**config.mk**
```make
export PLATFORM = ihp-sg13g2
export DESIGN_NAME = maprom_loader
export DESIGN_NICKNAME = d
export VERILOG_FILES = /design/src/rtl/maprom_pkg.sv /design/src/rtl/m68k_cycle_gen.sv /design/src/rtl/maprom_loader.sv
export SDC_FILE = /design/constraint.sdc
export NUM_CORES = 1
export LEC_CHECK = 0
export BUFFER_PORTS_ARGS = -buffer_cell sg13g2_buf_4
export CAP_MARGIN = 15
export CORE_ASPECT_RATIO = 2
export CORE_UTILIZATION = 61
export CTS_BUF_LIST = sg13g2_buf_16
export CTS_CLUSTER_SIZE = 4
export DETAILED_ROUTE_END_ITERATION = 10
export PLACE_DENSITY = 0.87
export SYNTH_ARGS = -nofsm -noshare
export SYNTH_HDL_FRONTEND = slang
export SYNTH_HIERARCHICAL = 1
export SYNTH_SLANG_ARGS = --single-unit
```
**constraint.sdc**
```tcl
create_clock -name CLK -period 2.75 [get_ports CLK]
set_input_delay 0.4125 -clock CLK [delete_from_list [all_inputs] [get_ports CLK]]
set_output_delay 0.4125 -clock CLK [all_outputs]
set_load 0.01 [all_outputs]
```
**src/rtl/maprom_pkg.sv**
```systemverilog
// Shared definitions for the maprom CPLD: shadow ROM window, control page and FSM encodings.
package maprom_pkg;

    localparam logic [23:0] MAPROM_BASE  = 24'hF80000;
    localparam int unsigned MAPROM_BYTES = 32'h0008_0000;
    localparam logic [23:0] CTRL_PAGE    = 24'hE9C000;

    typedef enum logic [2:0] {
        L_IDLE,
        L_WAITSRC,
        L_REQ,
        L_ACK,
        L_CYCLE,
        L_NEXT,
        L_REL
    } load_state_e;

    typedef enum logic [1:0] {
        C_IDLE,
        C_AS,
        C_DS,
        C_END
    } cyc_state_e;

endpackage

```
**src/rtl/m68k_cycle_gen.sv**
```systemverilog
// Single 68000 bus cycle: AS, then UDS/LDS, wait for DTACK or give up after TIMEOUT clocks.
// With MAPROM_VERIFY_EN the data bus is captured while DTACK is low.
module m68k_cycle_gen
    import maprom_pkg::*;
#(
    parameter int unsigned TIMEOUT = 255
) (
    input  logic        CLK,
    input  logic        _RST,
    input  logic        start,
    input  logic        DTACK_n,
`ifdef MAPROM_VERIFY_EN
    input  logic [15:0] d_in,
    output logic [15:0] rd_data,
`endif
    output logic        AS_n,
    output logic        UDS_n,
    output logic        LDS_n,
    output logic        cyc_end,
    output logic        cyc_abort
);

    localparam int TM_W = $clog2(TIMEOUT + 1);

    cyc_state_e        state, state_d;
    logic [TM_W-1:0]   ds_cnt;
    logic              ds_run;

    always_ff @(posedge CLK or negedge _RST) begin
        if (!_RST) begin
            state  <= C_IDLE;
            ds_cnt <= '0;
        end else begin
            // NOTE: state registers take non-blocking assignments so every flop samples pre-edge values.
            state  <= state_d;
            ds_cnt <= ds_run ? ds_cnt + TM_W'(1) : '0;
        end
    end

`ifdef MAPROM_VERIFY_EN
    always_ff @(posedge CLK or negedge _RST) begin
        if (!_RST)
            rd_data <= '0;
        else if (state == C_DS && !DTACK_n)
            rd_data <= d_in;
    end
`endif

    always_comb begin
        // NOTE: every output gets a default first, so no path through the case leaves a latch.
        state_d   = state;
        AS_n      = 1'b1;
        UDS_n     = 1'b1;
        LDS_n     = 1'b1;
        cyc_end   = 1'b0;
        cyc_abort = 1'b0;
        ds_run    = 1'b0;
        case (state)
            C_IDLE: if (start) state_d = C_AS;
            C_AS: begin
                AS_n    = 1'b0;
                state_d = C_DS;
            end
            C_DS: begin
                AS_n  = 1'b0;
                UDS_n = 1'b0;
                LDS_n = 1'b0;
                // Data strobes stay low at least two clocks: a 4-clock minimum from address valid.
                if (!DTACK_n && ds_cnt != '0) begin
                    state_d = C_END;
                end else if (ds_cnt == TM_W'(TIMEOUT - 1)) begin
                    cyc_abort = 1'b1;
                    state_d   = C_IDLE;
                end else begin
                    ds_run = 1'b1;
                end
            end
            C_END: begin
                cyc_end = 1'b1;
                state_d = C_IDLE;
            end
            default: state_d = C_IDLE;
        endcase
    end

endmodule

```
**src/rtl/maprom_loader.sv**
```systemverilog
// Bus-mastering loader: streams source words into the shadow ROM window with real 68000 write cycles.
// Define MAPROM_VERIFY_EN to read back every word and abort on mismatch (adds D_in / fail_addr).
module maprom_loader
    import maprom_pkg::*;
#(
    parameter logic [23:0] BASE_ADDR = MAPROM_BASE,
    parameter int unsigned WORDS     = 262144,
    parameter int unsigned BURST     = 64,
    parameter int unsigned TIMEOUT   = 255
) (
    input  logic        CLK,
    input  logic        _RST,
    input  logic        start,
    input  logic [15:0] src_data,
    input  logic        src_valid,
    output logic        src_ready,
    output logic        BR_n,
    input  logic        BG_n,
    output logic        BGACK_n,
    input  logic        AS_n_in,
    input  logic        DTACK_n,
    output logic        bus_oe,
    output logic [23:1] A,
    output logic [15:0] D,
    output logic        AS_n,
    output logic        UDS_n,
    output logic        LDS_n,
    output logic        RW,
`ifdef MAPROM_VERIFY_EN
    input  logic [15:0] D_in,
    output logic [23:1] fail_addr,
`endif
    output logic        busy,
    output logic        done,
    output logic        err
);

    localparam int WC_W = $clog2(WORDS + 1);
    localparam int BC_W = $clog2(BURST + 1);
    localparam int TM_W = $clog2(TIMEOUT + 1);

    load_state_e      state, state_d;
    logic             owned;
    logic [23:1]      addr;
    logic [WC_W-1:0]  word_cnt;
    logic [BC_W-1:0]  burst_cnt;
    logic [TM_W-1:0]  tmr;
    logic [15:0]      data_q;

    logic load, latch, acquire, release_bus, step, stall_tick;
    logic set_done, set_err, clr_busy, cyc_start, cyc_end, cyc_abort;

`ifdef MAPROM_VERIFY_EN
    logic        rd_phase, rd_set, rd_clr, set_fail;
    logic [15:0] rd_data;
`endif

    m68k_cycle_gen #(.TIMEOUT(TIMEOUT)) u_cyc (
        .CLK       (CLK),
        ._RST      (_RST),
        .start     (cyc_start),
        .DTACK_n   (DTACK_n),
`ifdef MAPROM_VERIFY_EN
        .d_in      (D_in),
        .rd_data   (rd_data),
`endif
        .AS_n      (AS_n),
        .UDS_n     (UDS_n),
        .LDS_n     (LDS_n),
        .cyc_end   (cyc_end),
        .cyc_abort (cyc_abort)
    );

    always_ff @(posedge CLK or negedge _RST) begin
        if (!_RST) begin
            state     <= L_IDLE;
            owned     <= 1'b0;
            addr      <= BASE_ADDR[23:1];
            word_cnt  <= '0;
            burst_cnt <= '0;
            tmr       <= '0;
            data_q    <= '0;
            busy      <= 1'b0;
            done      <= 1'b0;
            err       <= 1'b0;
        end else begin
            state <= state_d;
            tmr   <= stall_tick ? tmr + TM_W'(1) : '0;
            if (load) begin
                addr      <= BASE_ADDR[23:1];
                word_cnt  <= '0;
                burst_cnt <= '0;
                busy      <= 1'b1;
                done      <= 1'b0;
                err       <= 1'b0;
            end
            if (latch)       data_q <= src_data;
            if (acquire)     owned  <= 1'b1;
            if (release_bus) owned  <= 1'b0;
            if (step) begin
                addr      <= addr + 23'd1;
                word_cnt  <= word_cnt + WC_W'(1);
                burst_cnt <= (burst_cnt == BC_W'(BURST - 1)) ? '0 : burst_cnt + BC_W'(1);
            end
            if (set_done) done <= 1'b1;
            if (set_err)  err  <= 1'b1;
            if (clr_busy) busy <= 1'b0;
        end
    end

`ifdef MAPROM_VERIFY_EN
    always_ff @(posedge CLK or negedge _RST) begin
        if (!_RST) begin
            rd_phase  <= 1'b0;
            fail_addr <= '0;
        end else begin
            if (rd_set)   rd_phase  <= 1'b1;
            if (rd_clr)   rd_phase  <= 1'b0;
            if (set_fail) fail_addr <= addr;
        end
    end
`endif

    always_comb begin
        state_d     = state;
        load        = 1'b0;
        latch       = 1'b0;
        acquire     = 1'b0;
        release_bus = 1'b0;
        step        = 1'b0;
        stall_tick  = 1'b0;
        set_done    = 1'b0;
        set_err     = 1'b0;
        clr_busy    = 1'b0;
        cyc_start   = 1'b0;
        src_ready   = 1'b0;
`ifdef MAPROM_VERIFY_EN
        rd_set      = 1'b0;
        rd_clr      = 1'b0;
        set_fail    = 1'b0;
`endif
        case (state)
            L_IDLE: if (start) begin
                load    = 1'b1;
                state_d = L_WAITSRC;
            end
            L_WAITSRC: begin
                if (src_valid) begin
                    latch   = 1'b1;
                    state_d = owned ? L_ACK : L_REQ;
                end else if (owned) begin
                    // A starved source must not hold the CPU off the bus indefinitely.
                    if (tmr == TM_W'(TIMEOUT - 1)) begin
                        release_bus = 1'b1;
                        state_d     = L_REL;
                    end else begin
                        stall_tick = 1'b1;
                    end
                end
            end
            L_REQ: if (!BG_n && AS_n_in && DTACK_n) begin
                acquire = 1'b1;
                state_d = L_ACK;
            end
            L_ACK: begin
                cyc_start = 1'b1;
                state_d   = L_CYCLE;
            end
            L_CYCLE: begin
                if (cyc_abort) begin
                    set_err     = 1'b1;
                    release_bus = 1'b1;
                    state_d     = L_REL;
                end else if (cyc_end) begin
`ifdef MAPROM_VERIFY_EN
                    if (!rd_phase) begin
                        src_ready = 1'b1;
                        rd_set    = 1'b1;
                        state_d   = L_ACK;
                    end else if (rd_data != data_q) begin
                        rd_clr      = 1'b1;
                        set_err     = 1'b1;
                        set_fail    = 1'b1;
                        release_bus = 1'b1;
                        state_d     = L_REL;
                    end else begin
                        rd_clr  = 1'b1;
                        step    = 1'b1;
                        state_d = L_NEXT;
                    end
`else
                    src_ready = 1'b1;
                    step      = 1'b1;
                    state_d   = L_NEXT;
`endif
                end
            end
            L_NEXT: begin
                if (word_cnt == WC_W'(WORDS)) begin
                    set_done    = 1'b1;
                    release_bus = 1'b1;
                    state_d     = L_REL;
                end else if (burst_cnt == '0) begin
                    release_bus = 1'b1;
                    state_d     = L_REL;
                end else begin
                    state_d = L_WAITSRC;
                end
            end
            L_REL: begin
                if (done || err) begin
                    clr_busy = 1'b1;
                    state_d  = L_IDLE;
                end else begin
                    state_d = L_WAITSRC;
                end
            end
            default: state_d = L_IDLE;
        endcase
    end

    assign BR_n    = (state != L_REQ);
    assign BGACK_n = ~owned;
    assign bus_oe  = owned;
    assign A       = addr;
    assign D       = data_q;
`ifdef MAPROM_VERIFY_EN
    // The external data driver is gated by bus_oe & ~RW, so D floats during the read-back.
    assign RW      = ~(owned & ~rd_phase);
`else
    assign RW      = ~owned;
`endif

endmodule

```
# Yosys cells after proc, flatten, opt, wreduce, memory -nomap -nowiden

Index checks and enable logic that the tools add are counted.

Add/subtract/negate cells: 5
Equal/unequal tests: 21
Multiplexer cells: 67
Bitwise logic cells: 1
Reductions and logical operators: 18

Operators by type and width:

| kind                                                                   | number |
|---|---|
| 23-bit 2-to-1 mux                                                      | 2 |
| 1-bit 2-to-1 mux                                                       | 43 |
| 19-bit 2-to-1 mux                                                      | 2 |
| 3-bit 2-to-1 mux                                                       | 9 |
| 23-bit by 1-bit adder with 23-bit output (second input constant)       | 1 |
| 7-bit 2-to-1 mux                                                       | 3 |
| 3-bit case mux with 7 select lines                                     | 1 |
| 19-bit by 1-bit adder with 19-bit output (second input constant)       | 1 |
| 19-bit equality test (second input constant)                           | 1 |
| 8-bit by 1-bit adder with 8-bit output (second input constant)         | 2 |
| 8-bit equality test (second input constant)                            | 2 |
| 8-bit 2-to-1 mux                                                       | 2 |
| 2-bit nonzero test                                                     | 5 |
| 3-bit equality test (second input constant)                            | 3 |
| 3-bit inequality test (second input constant)                          | 3 |
| 2-bit case mux with 4 select lines                                     | 1 |
| 8-bit nonzero test                                                     | 1 |
| 7-bit by 1-bit adder with 7-bit output (second input constant)         | 1 |
| 7-bit by 6-bit equality test with 1-bit output (second input constant) | 1 |
| 7-bit zero test                                                        | 1 |
| 3-bit by 2-bit equality test with 1-bit output (second input constant) | 2 |
| 2-bit 2-to-1 mux                                                       | 3 |
| 2-bit inequality test (second input constant)                          | 3 |
| 5-bit AND reduction                                                    | 1 |
| 14 further kinds                                                       | 18 |

Register bits after elaboration: 90
Bits of input ports: 23
Output and inout bits: 50
Logic and storage cells: 124

# Depth between registers and ports, before layout

Gate-level depths: netlist of the first run.

Word-level depth: 7
Mapped depth: 11
Gate-level depth less buffers: 9

# By module

The synthesis of the first run kept the hierarchy.

By module, submodules not included:

| module         | times used | cells an instance | area an instance (um^2) | seq. area each (um^2) |
|---|---|---|---|---|
| maprom_loader  | 1          | 406               | 7177.7                  | 3919.1 |
| m68k_cycle_gen | 1          | 53                | 910.8                   | 489.9 |

# Worst setup path after synthesis of the first run

OpenSTA, ideal clock, no wires.

Path kind: flip-flop to output port
Start: register u_cyc.ds_cnt[1]
End: output port src_ready
Arrival: 1.395 ns
Required time: 2.338 ns
Path slack: 0.942 ns
Stages on the path, launching flop included: 9
Buffers on the path: 2
Cells stage by stage: dfrbpq_1 and4_1 nand4_1 nor3_1 nand3b_1 or2_1 buf_1 inv_1 buf_1

Longest elaborated chain between the ends: 6
Elaborated cells between the ends (all ways): 8
Classes of those cells: 1 x eq/ne; 5 x mux; 2 x reduce/logical

RTL lines:

| item                                                             | RTL line                                   | text |
|---|---|---|
| start, declared                                                  | m68k_cycle_gen.sv:26                       | `logic [TM_W-1:0] ds_cnt;` |
| start signal, assigned                                           | m68k_cycle_gen.sv:36                       | `ds_cnt <= ds_run ? ds_cnt + TM_W'(1) : '0;` |
| 8-bit equality test / 8-bit nonzero test (equally long branches) | m68k_cycle_gen.sv:71, m68k_cycle_gen.sv:69 |  |
| 1-bit 2-to-1 mux / 1-bit logical AND (equally long branches)     | m68k_cycle_gen.sv:71, m68k_cycle_gen.sv:69 |  |
| 1-bit 2-to-1 mux *                                               | m68k_cycle_gen.sv:69                       | `if (!DTACK_n && ds_cnt != '0) begin` |
| 1-bit 2-to-1 mux *                                               | m68k_cycle_gen.sv:58                       | `case (state)` |
| named net cyc_abort                                              | maprom_loader.sv:51                        | `logic set_done, set_err, clr_busy, cyc_start, cyc_end, cyc_abort;` |
| 1-bit 2-to-1 mux *                                               | maprom_loader.sv:170                       | `if (cyc_abort) begin` |
| 1-bit 2-to-1 mux *                                               | maprom_loader.sv:142                       | `case (state)` |
| end, declared                                                    | maprom_loader.sv:16                        | `output logic src_ready,` |

The timed path passes the listed nets; every way through them passes the cells marked *.

# Final worst setup path of the first run

Start: register u_cyc.ds_cnt[1]
End: register word_cnt[2]

Longest elaborated chain between the ends: 7
Elaborated cells between the ends (all ways): 10
Classes of those cells: 1 x eq/ne; 6 x mux; 3 x reduce/logical

RTL lines:

| item                                                             | RTL line                                   | text |
|---|---|---|
| 8-bit equality test / 8-bit nonzero test (equally long branches) | m68k_cycle_gen.sv:71, m68k_cycle_gen.sv:69 |  |
| 1-bit 2-to-1 mux / 1-bit logical AND (equally long branches)     | m68k_cycle_gen.sv:71, m68k_cycle_gen.sv:69 |  |
| 1-bit 2-to-1 mux *                                               | m68k_cycle_gen.sv:69                       |  |
| 1-bit 2-to-1 mux *                                               | m68k_cycle_gen.sv:58                       |  |
| named net cyc_abort                                              | maprom_loader.sv:51                        |  |
| 1-bit 2-to-1 mux *                                               | maprom_loader.sv:170                       |  |
| 1-bit 2-to-1 mux *                                               | maprom_loader.sv:142                       |  |
| 19-bit 2-to-1 mux / 2-bit nonzero test (equally long branches)   | --                                         |  |
| end signal, assigned                                             | maprom_loader.sv:102                       | `word_cnt <= word_cnt + WC_W'(1);` |
| end, declared                                                    | maprom_loader.sv:45                        | `logic [WC_W-1:0] word_cnt;` |

Marked as above.
A chain may end at the register's enable or synchronous reset.

==> flow_summary.toml, run 1 <==
[outcome]
run_status = "complete, but fails checks"
failing_checks = "max-fanout violations"

[logic_synthesis]
synth_top_area_cell = "sg13g2_dfrbpq_1"
ys_ff_latch = 90
synth_top_flop_cell = "sg13g2_dfrbpq_1"
yosys-top-cells-area = "sg13g2_dfrbpq_1 55%, sg13g2_mux2_1 6.7%, sg13g2_o21ai_1 5.4%, sg13g2_nor2_1 4.8%, sg13g2_nand3_1 3.8%"
syn_area_per_cell_um2 = 17.6
yosys.area.top_type_share = 0.545
yosys_warnings = 4
synth_seq_area_share = 0.545
synthesis.area_mm2 = 0.00809
synth.distinct_cells = 33
synthesis.instances = 459
synth_fp_nets = 482

[sta]
setup_tns_ps = 0
grt_setup_unrepaired = "false"
final_min_period_over_clock_period = 0.798
final.min_clock_period_ps = 2200
setup_violations = 0
pins_over_their_fanout_limit = 1
report.final.slew_viol_count = 0
max_freq_mhz = 455
maxSlewHeadroom = 0.845
final-hold-violation-count = 0
finClkSkew_ps = 6.98
timing_worst_slew_pin_value_ps = 390

[global_route]
grt_pass1_vias = 3649
gr-total-overflow = 0
grt_max_degree = 17
first_pass_grt_wire_length_mm = 25.0
grt_antenna_before_repair = 0
grt_util_all_layers = 0.0976

[floorplan]
die_height_um = 198
fp-row-count = 42
floorplan.die_area_mm2 = 0.0230
core_region_area_mm2 = 0.0129
floorplan.die.width_um = 116
tap_cells = 0
initial_core_util = 0.628
floorplan.io_pins = 73

[critical_path]
crit_required_ps = 2830
critPathKind = "reg -> reg"
path_cells = "and4_1 -> nand4_1 -> nor3_1 -> nand3b_1 -> or2_1 -> buf_1 -> and2_1 -> buf_1 -> o21ai_1 -> o21ai_1"
critical_path.max_fanout = 8
worst_r2r_path_depth = 10
worst_ep_arrival_time_ps = 2280
critical-path-slowest-cell = "sg13g2_nor3_1"
setup.worst_path.end_class = "register"
timing.critical_path.from_type = "register"
critPathMaxStageDelay_ps = 340

[final_layout]
antenna-diode-count = 0
syn2layout_area_growth_pct = 23.2
drive_above_1_share = 0.171
finalInstanceArea_mm2 = 0.00996
finalNetCount = 582

[clocking]
post_cts_resize_count = 0
cts.sinks = 90
number_of_buffers_on_the_longest_clock_path = 2
htree_num_levels = 4
clk_latency_ps = 210
cts_root_buf = "sg13g2_buf_16"
count_of_hold_buffers_inserted_by_post_cts_repair = 0
cts.clk_slew.worst_paths_ps = 20
cts_tree = "done"
tritoncts_buffer_count = 17
number_of_setup_buffers_added_after_cts = 0

[drt]
dr_total_vias = 3733
metal3WireLength_mm = 5.67
drt_iter0_markers = 285
drt.antenna.violating_nets = 0
drc_violation_count_after_routing = 0
drt_wl_total_mm = 15.7
via_per_inst = 6.63
detailed_route_wire_length_per_cell_um = 27.8
detailroute.wirelength.metal4_um = 840
number_of_iterations_in_the_first_detailed_routing_pass = 5
routedLengthmetal2_mm = 9.16

[hold_path]
worstHoldPathType = "reg -> reg"
min_delay_path_depth = 2

[placed_design]
dp_hpwl_mm = 11.7
gp_congestion = 0.537
place_area_mm2 = 0.00916
buffer_ports.inserted = 72

[run]
cap_violations = 0

[pwr]
power_density_mw_per_mm2 = 425
vdd_ir_drop_max_v = 0.00210
leakage_power_nw = 266
-- critical path, delay by kind of cell (launching register included) --
family | cells | cell delay [ps]
flops | 1 | 250
buf+inv | 2 | 380
compound gates | 2 | 150
simple gates | 6 | 1280
-- logic make-up (layout without fill, tap and decap cells) --
group / count (synthesis) / in the layout / synth area share
buffers and inverters: 52 / 156 / 0.0444
xor gates and xnor gates: 20 / 20 / 0.0359
AOI/OAI and AO/OA: 75 / 75 / 0.0884
and+or+nand+nor: 192 / 192 / 0.219
DFF: 90 / 90 / 0.545
muxes: 30 / 30 / 0.0673
-- synthesized netlist by cell type (4+ instances only) --
library cell and n:
sg13g2_buf_1 17, sg13g2_nor2_1 53, sg13g2_nand4_1 15, sg13g2_and4_1 9, sg13g2_mux2_1 30, sg13g2_or2_1 4
sg13g2_nor2b_1 5, sg13g2_dfrbpq_1 90, sg13g2_o21ai_1 48, sg13g2_nor3_1 9, sg13g2_a21oi_1 17, sg13g2_nand3_1 34
sg13g2_xor2_1 9, sg13g2_a21o_1 7, sg13g2_and2_1 10, sg13g2_nor4_1 7, sg13g2_xnor2_1 11, sg13g2_nand3b_1 4
sg13g2_nand2_1 27, sg13g2_inv_1 32
-- layer usage --
layer,track usage,up-vias,part of all wire
Metal1,-,1868,-
Metal2,0.295,1722,0.58
Metal3,0.116,143,0.36
Metal4,0.00560,0,0.054
Metal5,0,-,0
-- area by class of cell --
| cell class | count | area (um2) |
|---|---|---|
| Sequential cell | 90 | 4410 |
| Timing Repair Buffer | 101 | 1260 |
| Fill cell | 501 | 2920 |
| Clock inverter | 6 | 32.7 |
| Multi-Input combinational cell | 317 | 3320 |
| Clock buffer | 17 | 771 |
| Inverter | 32 | 174 |
-- final timing paths --
check	slack [ps]	start	end
min	290	burst_cnt[6]$_DFFE_PN0P_	burst_cnt[6]$_DFFE_PN0P_
max reg2reg	550	u_cyc/ds_cnt[1]$_DFF_PN0_	word_cnt[2]$_DFFE_PN0P_
max	550	u_cyc/ds_cnt[1]$_DFF_PN0_	word_cnt[2]$_DFFE_PN0P_
min reg2reg	290	burst_cnt[6]$_DFFE_PN0P_	burst_cnt[6]$_DFFE_PN0P_
min in group asynchronous	430	_RST	word_cnt[7]$_DFFE_PN0P_
max in group asynchronous	1550	_RST	D[0]$_DFFE_PN0P_
-- per-stage QoR --
step / total power [mW] / util / setup slack [ps] / cells / hold WS [ps]
3_3_place_gp: 2.91 / 0.711 / 767 / 540 / 260
3_5_place_dp: 2.94 / 0.711 / 675 / 540 / 277
2_1_floorplan: 2.59 / - / 942 / 459 / 248
5_1_grt: 4.39 / 0.774 / 362 / 563 / 319
6_report: 4.24 / 0.774 / 555 / 563 / 292
4_1_cts: 4.25 / 0.774 / 566 / 563 / 293
-- sequential cells by signal (all words and copies together) (netlist names), 2 cells and up --
name          cells
state             3
A                23
D                16
word_cnt         19
u_cyc/state       2
tmr               8
burst_cnt         7
u_cyc/ds_cnt      8
-- cells in the final DEF (no fill, tap or decap), types with 17 or more instances in the layout --
cell type / Yosys / routed
sg13g2_dfrbpq_1: 90 / 90
sg13g2_buf_4: 1 / 72
sg13g2_nor2_1: 53 / 53
sg13g2_o21ai_1: 48 / 48
sg13g2_inv_1: 32 / 38
sg13g2_nand3_1: 34 / 34
sg13g2_mux2_1: 30 / 30
sg13g2_buf_1: 17 / 29
sg13g2_nand2_1: 27 / 27
sg13g2_a21oi_1: 17 / 17
sg13g2_buf_16: 0 / 17
-- power breakdown --
group / internal, mW / total [mW] / switching (mW)
Combinational: 0.382 / 0.767 / 0.384
Sequential: 2.06 / 2.18 / 0.123
Clock: 0.897 / 1.29 / 0.392
Note: power is estimated with default switching activity, not from simulation.
==> run 2: changes to the inputs <==
- ABC_AREA: default -> 1
- CORE_UTILIZATION: 61 -> 51
- PLACE_DENSITY: 0.87 -> 0.77
- clock period: 2.75 -> 2 ns (I/O delays scaled with it)
==> run 2 against run 1 <==
Against the previous run:
- the flow still finishes with violations (max-fanout violations)
- sequential cell count stayed put
- routed wire length grew 0.47%
- highest routed layer unchanged
- register-to-register slack lost 460 ps
- combinational power grew 33%
- design area increased by 2.3%
==> flow_summary.toml, run 2 <==
[outcome]
run_status = "complete, but fails checks"
failing_checks = "max-fanout violations"

[drt]
detailed_route_wire_length_per_cell_um = 24.6
via_per_inst = 6.25
drt_wl_total_mm = 15.7
detailroute.wirelength.metal4_um = 748
number_of_iterations_in_the_first_detailed_routing_pass = 4
metal3WireLength_mm = 5.51
routedLengthmetal2_mm = 9.49
drc_violation_count_after_routing = 0
drt.antenna.violating_nets = 0
dr_total_vias = 3991
drt_iter0_markers = 239

[critical_path]
crit_required_ps = 2090
path_cells = "nand2_1 -> nor3_2 -> nand4_1 -> buf_2 -> nor3_2 -> nand4_1 -> nor3_2 -> nand4_1 -> nor3_1 -> nor2_1 -> nor2_1"
regToRegSetupSlack_ps = 90
critical-path-slowest-cell = "sg13g2_dfrbpq_1"
timing.critical_path.from_type = "register"
reg2reg_from = "A[1]$_DFFE_PN0P_"
worst_ep_arrival_time_ps = 2000
crit_start = "A[1]$_DFFE_PN0P_"
critPathMaxStageDelay_ps = 230
critical_path.max_fanout = 6
worst_r2r_path_depth = 11
critical_path.endpoint = "A[23]$_DFFE_PN1P_"
critPathKind = "reg -> reg"
crit-reg2reg-capture = "A[23]$_DFFE_PN1P_"
setup.worst_path.end_class = "register"

[clocking]
cts.sinks = 90
number_of_buffers_on_the_longest_clock_path = 2
htree_num_levels = 4
cts_tree = "done"
cts.clk_slew.worst_paths_ps = 20
clk_latency_ps = 220
tritoncts_buffer_count = 17
cts_root_buf = "sg13g2_buf_16"

[sta]
final.min_clock_period_ps = 1910
final_min_period_over_clock_period = 0.953
timing_worst_slew_pin_value_ps = 375
grt_setup_unrepaired = "true"
setup_violations = 0
pins_over_their_fanout_limit = 1
final-hold-violation-count = 0
max_freq_mhz = 525
report.final.slew_viol_count = 0
finClkSkew_ps = 10.3
maxSlewHeadroom = 0.850

[logic_synthesis]
syn_area_per_cell_um2 = 15.7
synthesis.area_mm2 = 0.00812
combinational_family_with_the_most_area_after_synthesis = "simple AND/OR/NAND/NOR gates"
synth_top_area_cell = "sg13g2_dfrbpq_1"
synth_simple_gate_area_frac = 0.266
yosys.area.top_type_share = 0.543
synthesis.instances = 516
post_synth_mux_area_share = 0.0357
synth.most_common_cell = "sg13g2_dfrbpq_1"
synth.top_cells.by_count = "90 x sg13g2_dfrbpq_1, 80 x sg13g2_inv_1, 59 x sg13g2_nor2_1"
synth_fp_nets = 539
synth-compound-area-share = 0.0790
synth_seq_area_share = 0.543
synth_top_flop_cell = "sg13g2_dfrbpq_1"
yosys_warnings = 4
synth_xor_area_frac = 0.00357
ys_ff_latch = 90
yosys-top-cells-area = "sg13g2_dfrbpq_1 54%, sg13g2_inv_1 5.4%, sg13g2_nor2_1 5.3%, sg13g2_nand2_1 4.6%, sg13g2_nor3_1 4.4%"
synth.distinct_cells = 29

[floorplan]
floorplan.io_pins = 73
tap_cells = 0
initial_core_util = 0.526
fp-row-count = 46
core_region_area_mm2 = 0.0154
die_height_um = 213
floorplan.die_area_mm2 = 0.0265
floorplan.die.width_um = 124

[final_layout]
sequential_cell_area_mm2 = 0.00441
area_used_by_multi_input_combinational_logic_mm2 = 0.00314
antenna-diode-count = 0
largest_register_ffs = 23
most-common-layout-cells = "88 x sg13g2_dfrbpq_1, 86 x sg13g2_inv_1, 72 x sg13g2_buf_4"
final-instance-count-excl-fill = 639
syn2layout_area_growth_pct = 25.5
drive_above_1_share = 0.203
fillerInstances = 747
layout_commonest_cell = "sg13g2_dfrbpq_1"
finalNetCount = 658

[pwr]
total_power_mw = 5.74
vdd_ir_drop_max_v = 0.00853
power_density_mw_per_mm2 = 563
leakage_power_nw = 401

[global_route]
grt_antenna_before_repair = 0
grt_util_all_layers = 0.0849
grt_pass1_vias = 3791
first_pass_grt_wire_length_mm = 25.1
gr-total-overflow = 0
grt_max_degree = 17

[placed_design]
gp_congestion = 0.499
dp.cells = 609
dp_hpwl_mm = 12.2
buffer_ports.inserted = 72

[hold_path]
worstHoldPathType = "in -> reg"

[run]
cap_violations = 0
-- run 2: where the power goes --
group | switching (mW) | total, mW | internal (mW)
registers | 0.129 | 2.95 | 2.82
logic | 0.516 | 1.02 | 0.503
clock network | 0.545 | 1.78 | 1.23
-- run 2: worst min path at each step --
stage,cells after the start,start,to
after floorplan,1,burst_cnt[6]$_DFFE_PN0P_,burst_cnt[6]$_DFFE_PN0P_
after global placement,1,burst_cnt[6]$_DFFE_PN0P_,burst_cnt[6]$_DFFE_PN0P_
after detailed placement,1,burst_cnt[6]$_DFFE_PN0P_,burst_cnt[6]$_DFFE_PN0P_
after CTS,2,src_data[10],D[10]$_DFFE_PN0P_
after global routing,2,src_data[12],D[12]$_DFFE_PN0P_
final,2,src_data[12],D[12]$_DFFE_PN0P_
-- run 2: cells by family after synthesis --
kind of cell,after synthesis
AOI/OAI and AO/OA,68
buffers and inverters,99
and+or+nand+nor,241
xor gates and xnor gates,2
muxes,16
DFF,90
-- run 2: layer usage --
| metal | track usage | part of all wire | vias to the layer above |
|---|---|---|---|
| Metal1 | - | - | 2026 |
| Metal2 | 0.251 | 0.60 | 1807 |
| Metal5 | 0 | 0 | - |
| Metal4 | 0.00303 | 0.048 | 0 |
| Metal3 | 0.105 | 0.35 | 158 |
-- run 2: layout make-up --
type | instances | share of cell area
clock buffers | 17 | 0.0756
clock inverters | 6 | 0.00320
inverters | 85 | 0.0466
multi-input cells | 327 | 0.308
flip-flops and latches | 90 | 0.433
repair buffers | 114 | 0.133
-- run 2: per-stage QoR --
| stage | hold WS (ps) | setup TNS [ps] | util | worst slack, ps | cell area, um2 |
|---|---|---|---|---|---|
| final | 275 | 0 | 0.660 | 94.3 | 10200 |
| after global routing | 233 | -136 | 0.660 | -58.1 | 10200 |
| after CTS | 231 | 0 | 0.655 | 66.7 | 10100 |
| after detailed placement | 279 | 0 | 0.603 | 114 | 9300 |
| after global placement | 265 | 0 | 0.603 | 167 | 9300 |
| after floorplan | 257 | 0 | - | 339 | 8120 |
-- run 2: repair_timing --
action	4_1_cts	5_1_grt
resized for setup	0	8
setup endpoints to repair	0	9
hold buffers	0	0
setup buffers	0	7
-- run 2: critical path, delay by kind of cell, from the launching register on --
kind	cells	cell delay, ps
buf+inv	1	120
flops	1	230
simple gates	10	1450
==> run 3: changes to the inputs <==
- BUFFER_PORTS_ARGS: -buffer_cell sg13g2_buf_4 -> default
- CORE_UTILIZATION: 51 -> 56
- DONT_BUFFER_PORTS: default -> 1
- PLACE_DENSITY: 0.77 -> 0.78
==> run 3 against run 2 <==
Against the previous run:
- the flow still finishes with violations (max-fanout violations)
- non-clock buffer count down 88
- clock power barely moved
- critical path depth increased by 5
- setup slack improved by 30 ps
==> flow_summary.toml, run 3 (same netlist as run 2, synthesis figures left out) <==
[outcome]
failing_checks = "max-fanout violations"
run_status = "complete, but fails checks"

[floorplan]
die_height_um = 205
floorplan.die.width_um = 120
initial_core_util = 0.578
floorplan.die_area_mm2 = 0.0247
floorplan.io_pins = 73
tap_cells = 0
fp-row-count = 44
core_region_area_mm2 = 0.0141

[placed_design]
dp_hpwl_mm = 10.2
dp.cells = 521
dp_worst_setup_slack_ps = 135
buffer_ports.inserted = 0
gp_congestion = 0.505

[critical_path]
worst_ep_arrival_time_ps = 1960
timing.critical_path.from_type = "register"
crit_required_ps = 2090
critPathKind = "reg -> reg"
setup.worst_path.end_class = "register"
critical_path.max_fanout = 4

[drt]
drt_wl_total_mm = 13.7
via_per_inst = 6.55
drt_iter0_markers = 201
drt.antenna.violating_nets = 0
drc_violation_count_after_routing = 0
dr_total_vias = 3611
number_of_iterations_in_the_first_detailed_routing_pass = 5
detailed_route_wire_length_per_cell_um = 24.9

[final_layout]
final-instance-count-excl-fill = 551
most-common-layout-cells = "86 x sg13g2_dfrbpq_1, 86 x sg13g2_inv_1, 58 x sg13g2_nor2_1"
finalNetCount = 570
finish.utilization = 0.642
drive_above_1_share = 0.0998
syn2layout_area_growth_pct = 11.1
largest_register_ffs = 23
antenna-diode-count = 0

[sta]
max_freq_mhz = 533
final_min_period_over_clock_period = 0.938
setup_violations = 0
final.min_clock_period_ps = 1880
grt_setup_unrepaired = "true"
maxSlewHeadroom = 0.853
fin_hold_ws_ps = 191
pins_over_their_fanout_limit = 1
finClkSkew_ps = 3.91
report.final.slew_viol_count = 0
finalWorstSetupSlack_ps = 125
timing_worst_slew_pin_value_ps = 370
final-hold-violation-count = 0

[clocking]
count_of_hold_buffers_inserted_by_post_cts_repair = 0
number_of_buffers_on_the_longest_clock_path = 2
tritoncts_buffer_count = 17
cts.sinks = 90
cts_root_buf = "sg13g2_buf_16"
htree_num_levels = 4
cts_tree = "done"
clk_latency_ps = 210
cts.clk_slew.worst_paths_ps = 30

[global_route]
gr-total-overflow = 0
global_route.usage.metal2 = 0.218
metal3_demand_to_capacity_share_in_global_routing = 0.103
grt_max_degree = 91
grt_pass1_vias = 3367
grt_util_all_layers = 0.0772
grt_antenna_before_repair = 0
top_usage_layer = "Metal2"
first_pass_grt_wire_length_mm = 21.4
groute.layer.metal4.usage = 0

[pwr]
power_density_mw_per_mm2 = 601
total_power_mw = 5.42
leakage_power_nw = 376
vdd_ir_drop_max_v = 0.00980

[hold_path]
worstHoldPathType = "in -> async"

[run]
cap_violations = 0
==> run 3: cell type report <==
class                      instances  area (um2)
fill                             651        5030
inverter                          85         475
clock buffer                      17         771
timing repair buffer              26         189
multi-input combinational        327        3140
sequential                        90        4420
clock inverter                     6        32.7
==> run 3: power by group <==
group | internal (mW) | switching (mW)
Combinational | 0.266 | 0.375
Sequential | 2.82 | 0.191
Clock | 1.23 | 0.537
==> run 3: stage by stage <==
| step | instance area [um2] | setup TNS [ps] |
|---|---|---|
| detailed placement | 8140 | 0 |
| global placement | 8140 | 0 |
| floorplan | 8120 | 0 |
| finish | 9020 | 0 |
| global route | 9020 | -49.1 |
| CTS | 8940 | 0 |
==> run 3: timing repair <==
action,4_1_cts,5_1_grt
gates resized for setup,0,7
endpoints found under the setup margin,0,11
setup buffers,0,7
==> run 3: worst max-delay path, stage by stage (launching register included) <==
cell and delay, ps:
sg13g2_dfrbpq_1 220, sg13g2_nor2_2 70, sg13g2_nand2_1 50, sg13g2_nor2_1 40, sg13g2_nor2_1 80, sg13g2_nor3_1 70, sg13g2_nor2_2 80, sg13g2_nand2_2 90
sg13g2_nor3_2 130, sg13g2_nand2_2 90, sg13g2_nor2_2 100, sg13g2_nand3_1 120, sg13g2_nor3_2 150, sg13g2_nand4_1 250, sg13g2_nor2_2 110, sg13g2_buf_1 80
sg13g2_a21oi_1 30
==> run 3: routing by layer <==
metal	routed length, um	vias to the layer above
Metal1	-	1846
Metal3	5080	82
Metal2	8170	1683
Metal4	462	0
Metal5	0	-
==> run 3: path summary, 6_finish.rpt <==
check	slack, ps	cells after the start	end	from
setup / recovery	120	16	word_cnt[15]$_DFFE_PN0P_	u_cyc/ds_cnt[1]$_DFF_PN0_
hold / removal	190	0	D[0]$_DFFE_PN0P_	_RST
setup reg to reg	120	16	word_cnt[15]$_DFFE_PN0P_	u_cyc/ds_cnt[1]$_DFF_PN0_
hold reg to reg	280	1	burst_cnt[6]$_DFFE_PN0P_	burst_cnt[6]$_DFFE_PN0P_
max in group asynchronous	1740	0	burst_cnt[6]$_DFFE_PN0P_	_RST
min in group CLK	220	1	D[1]$_DFFE_PN0P_	src_data[1]
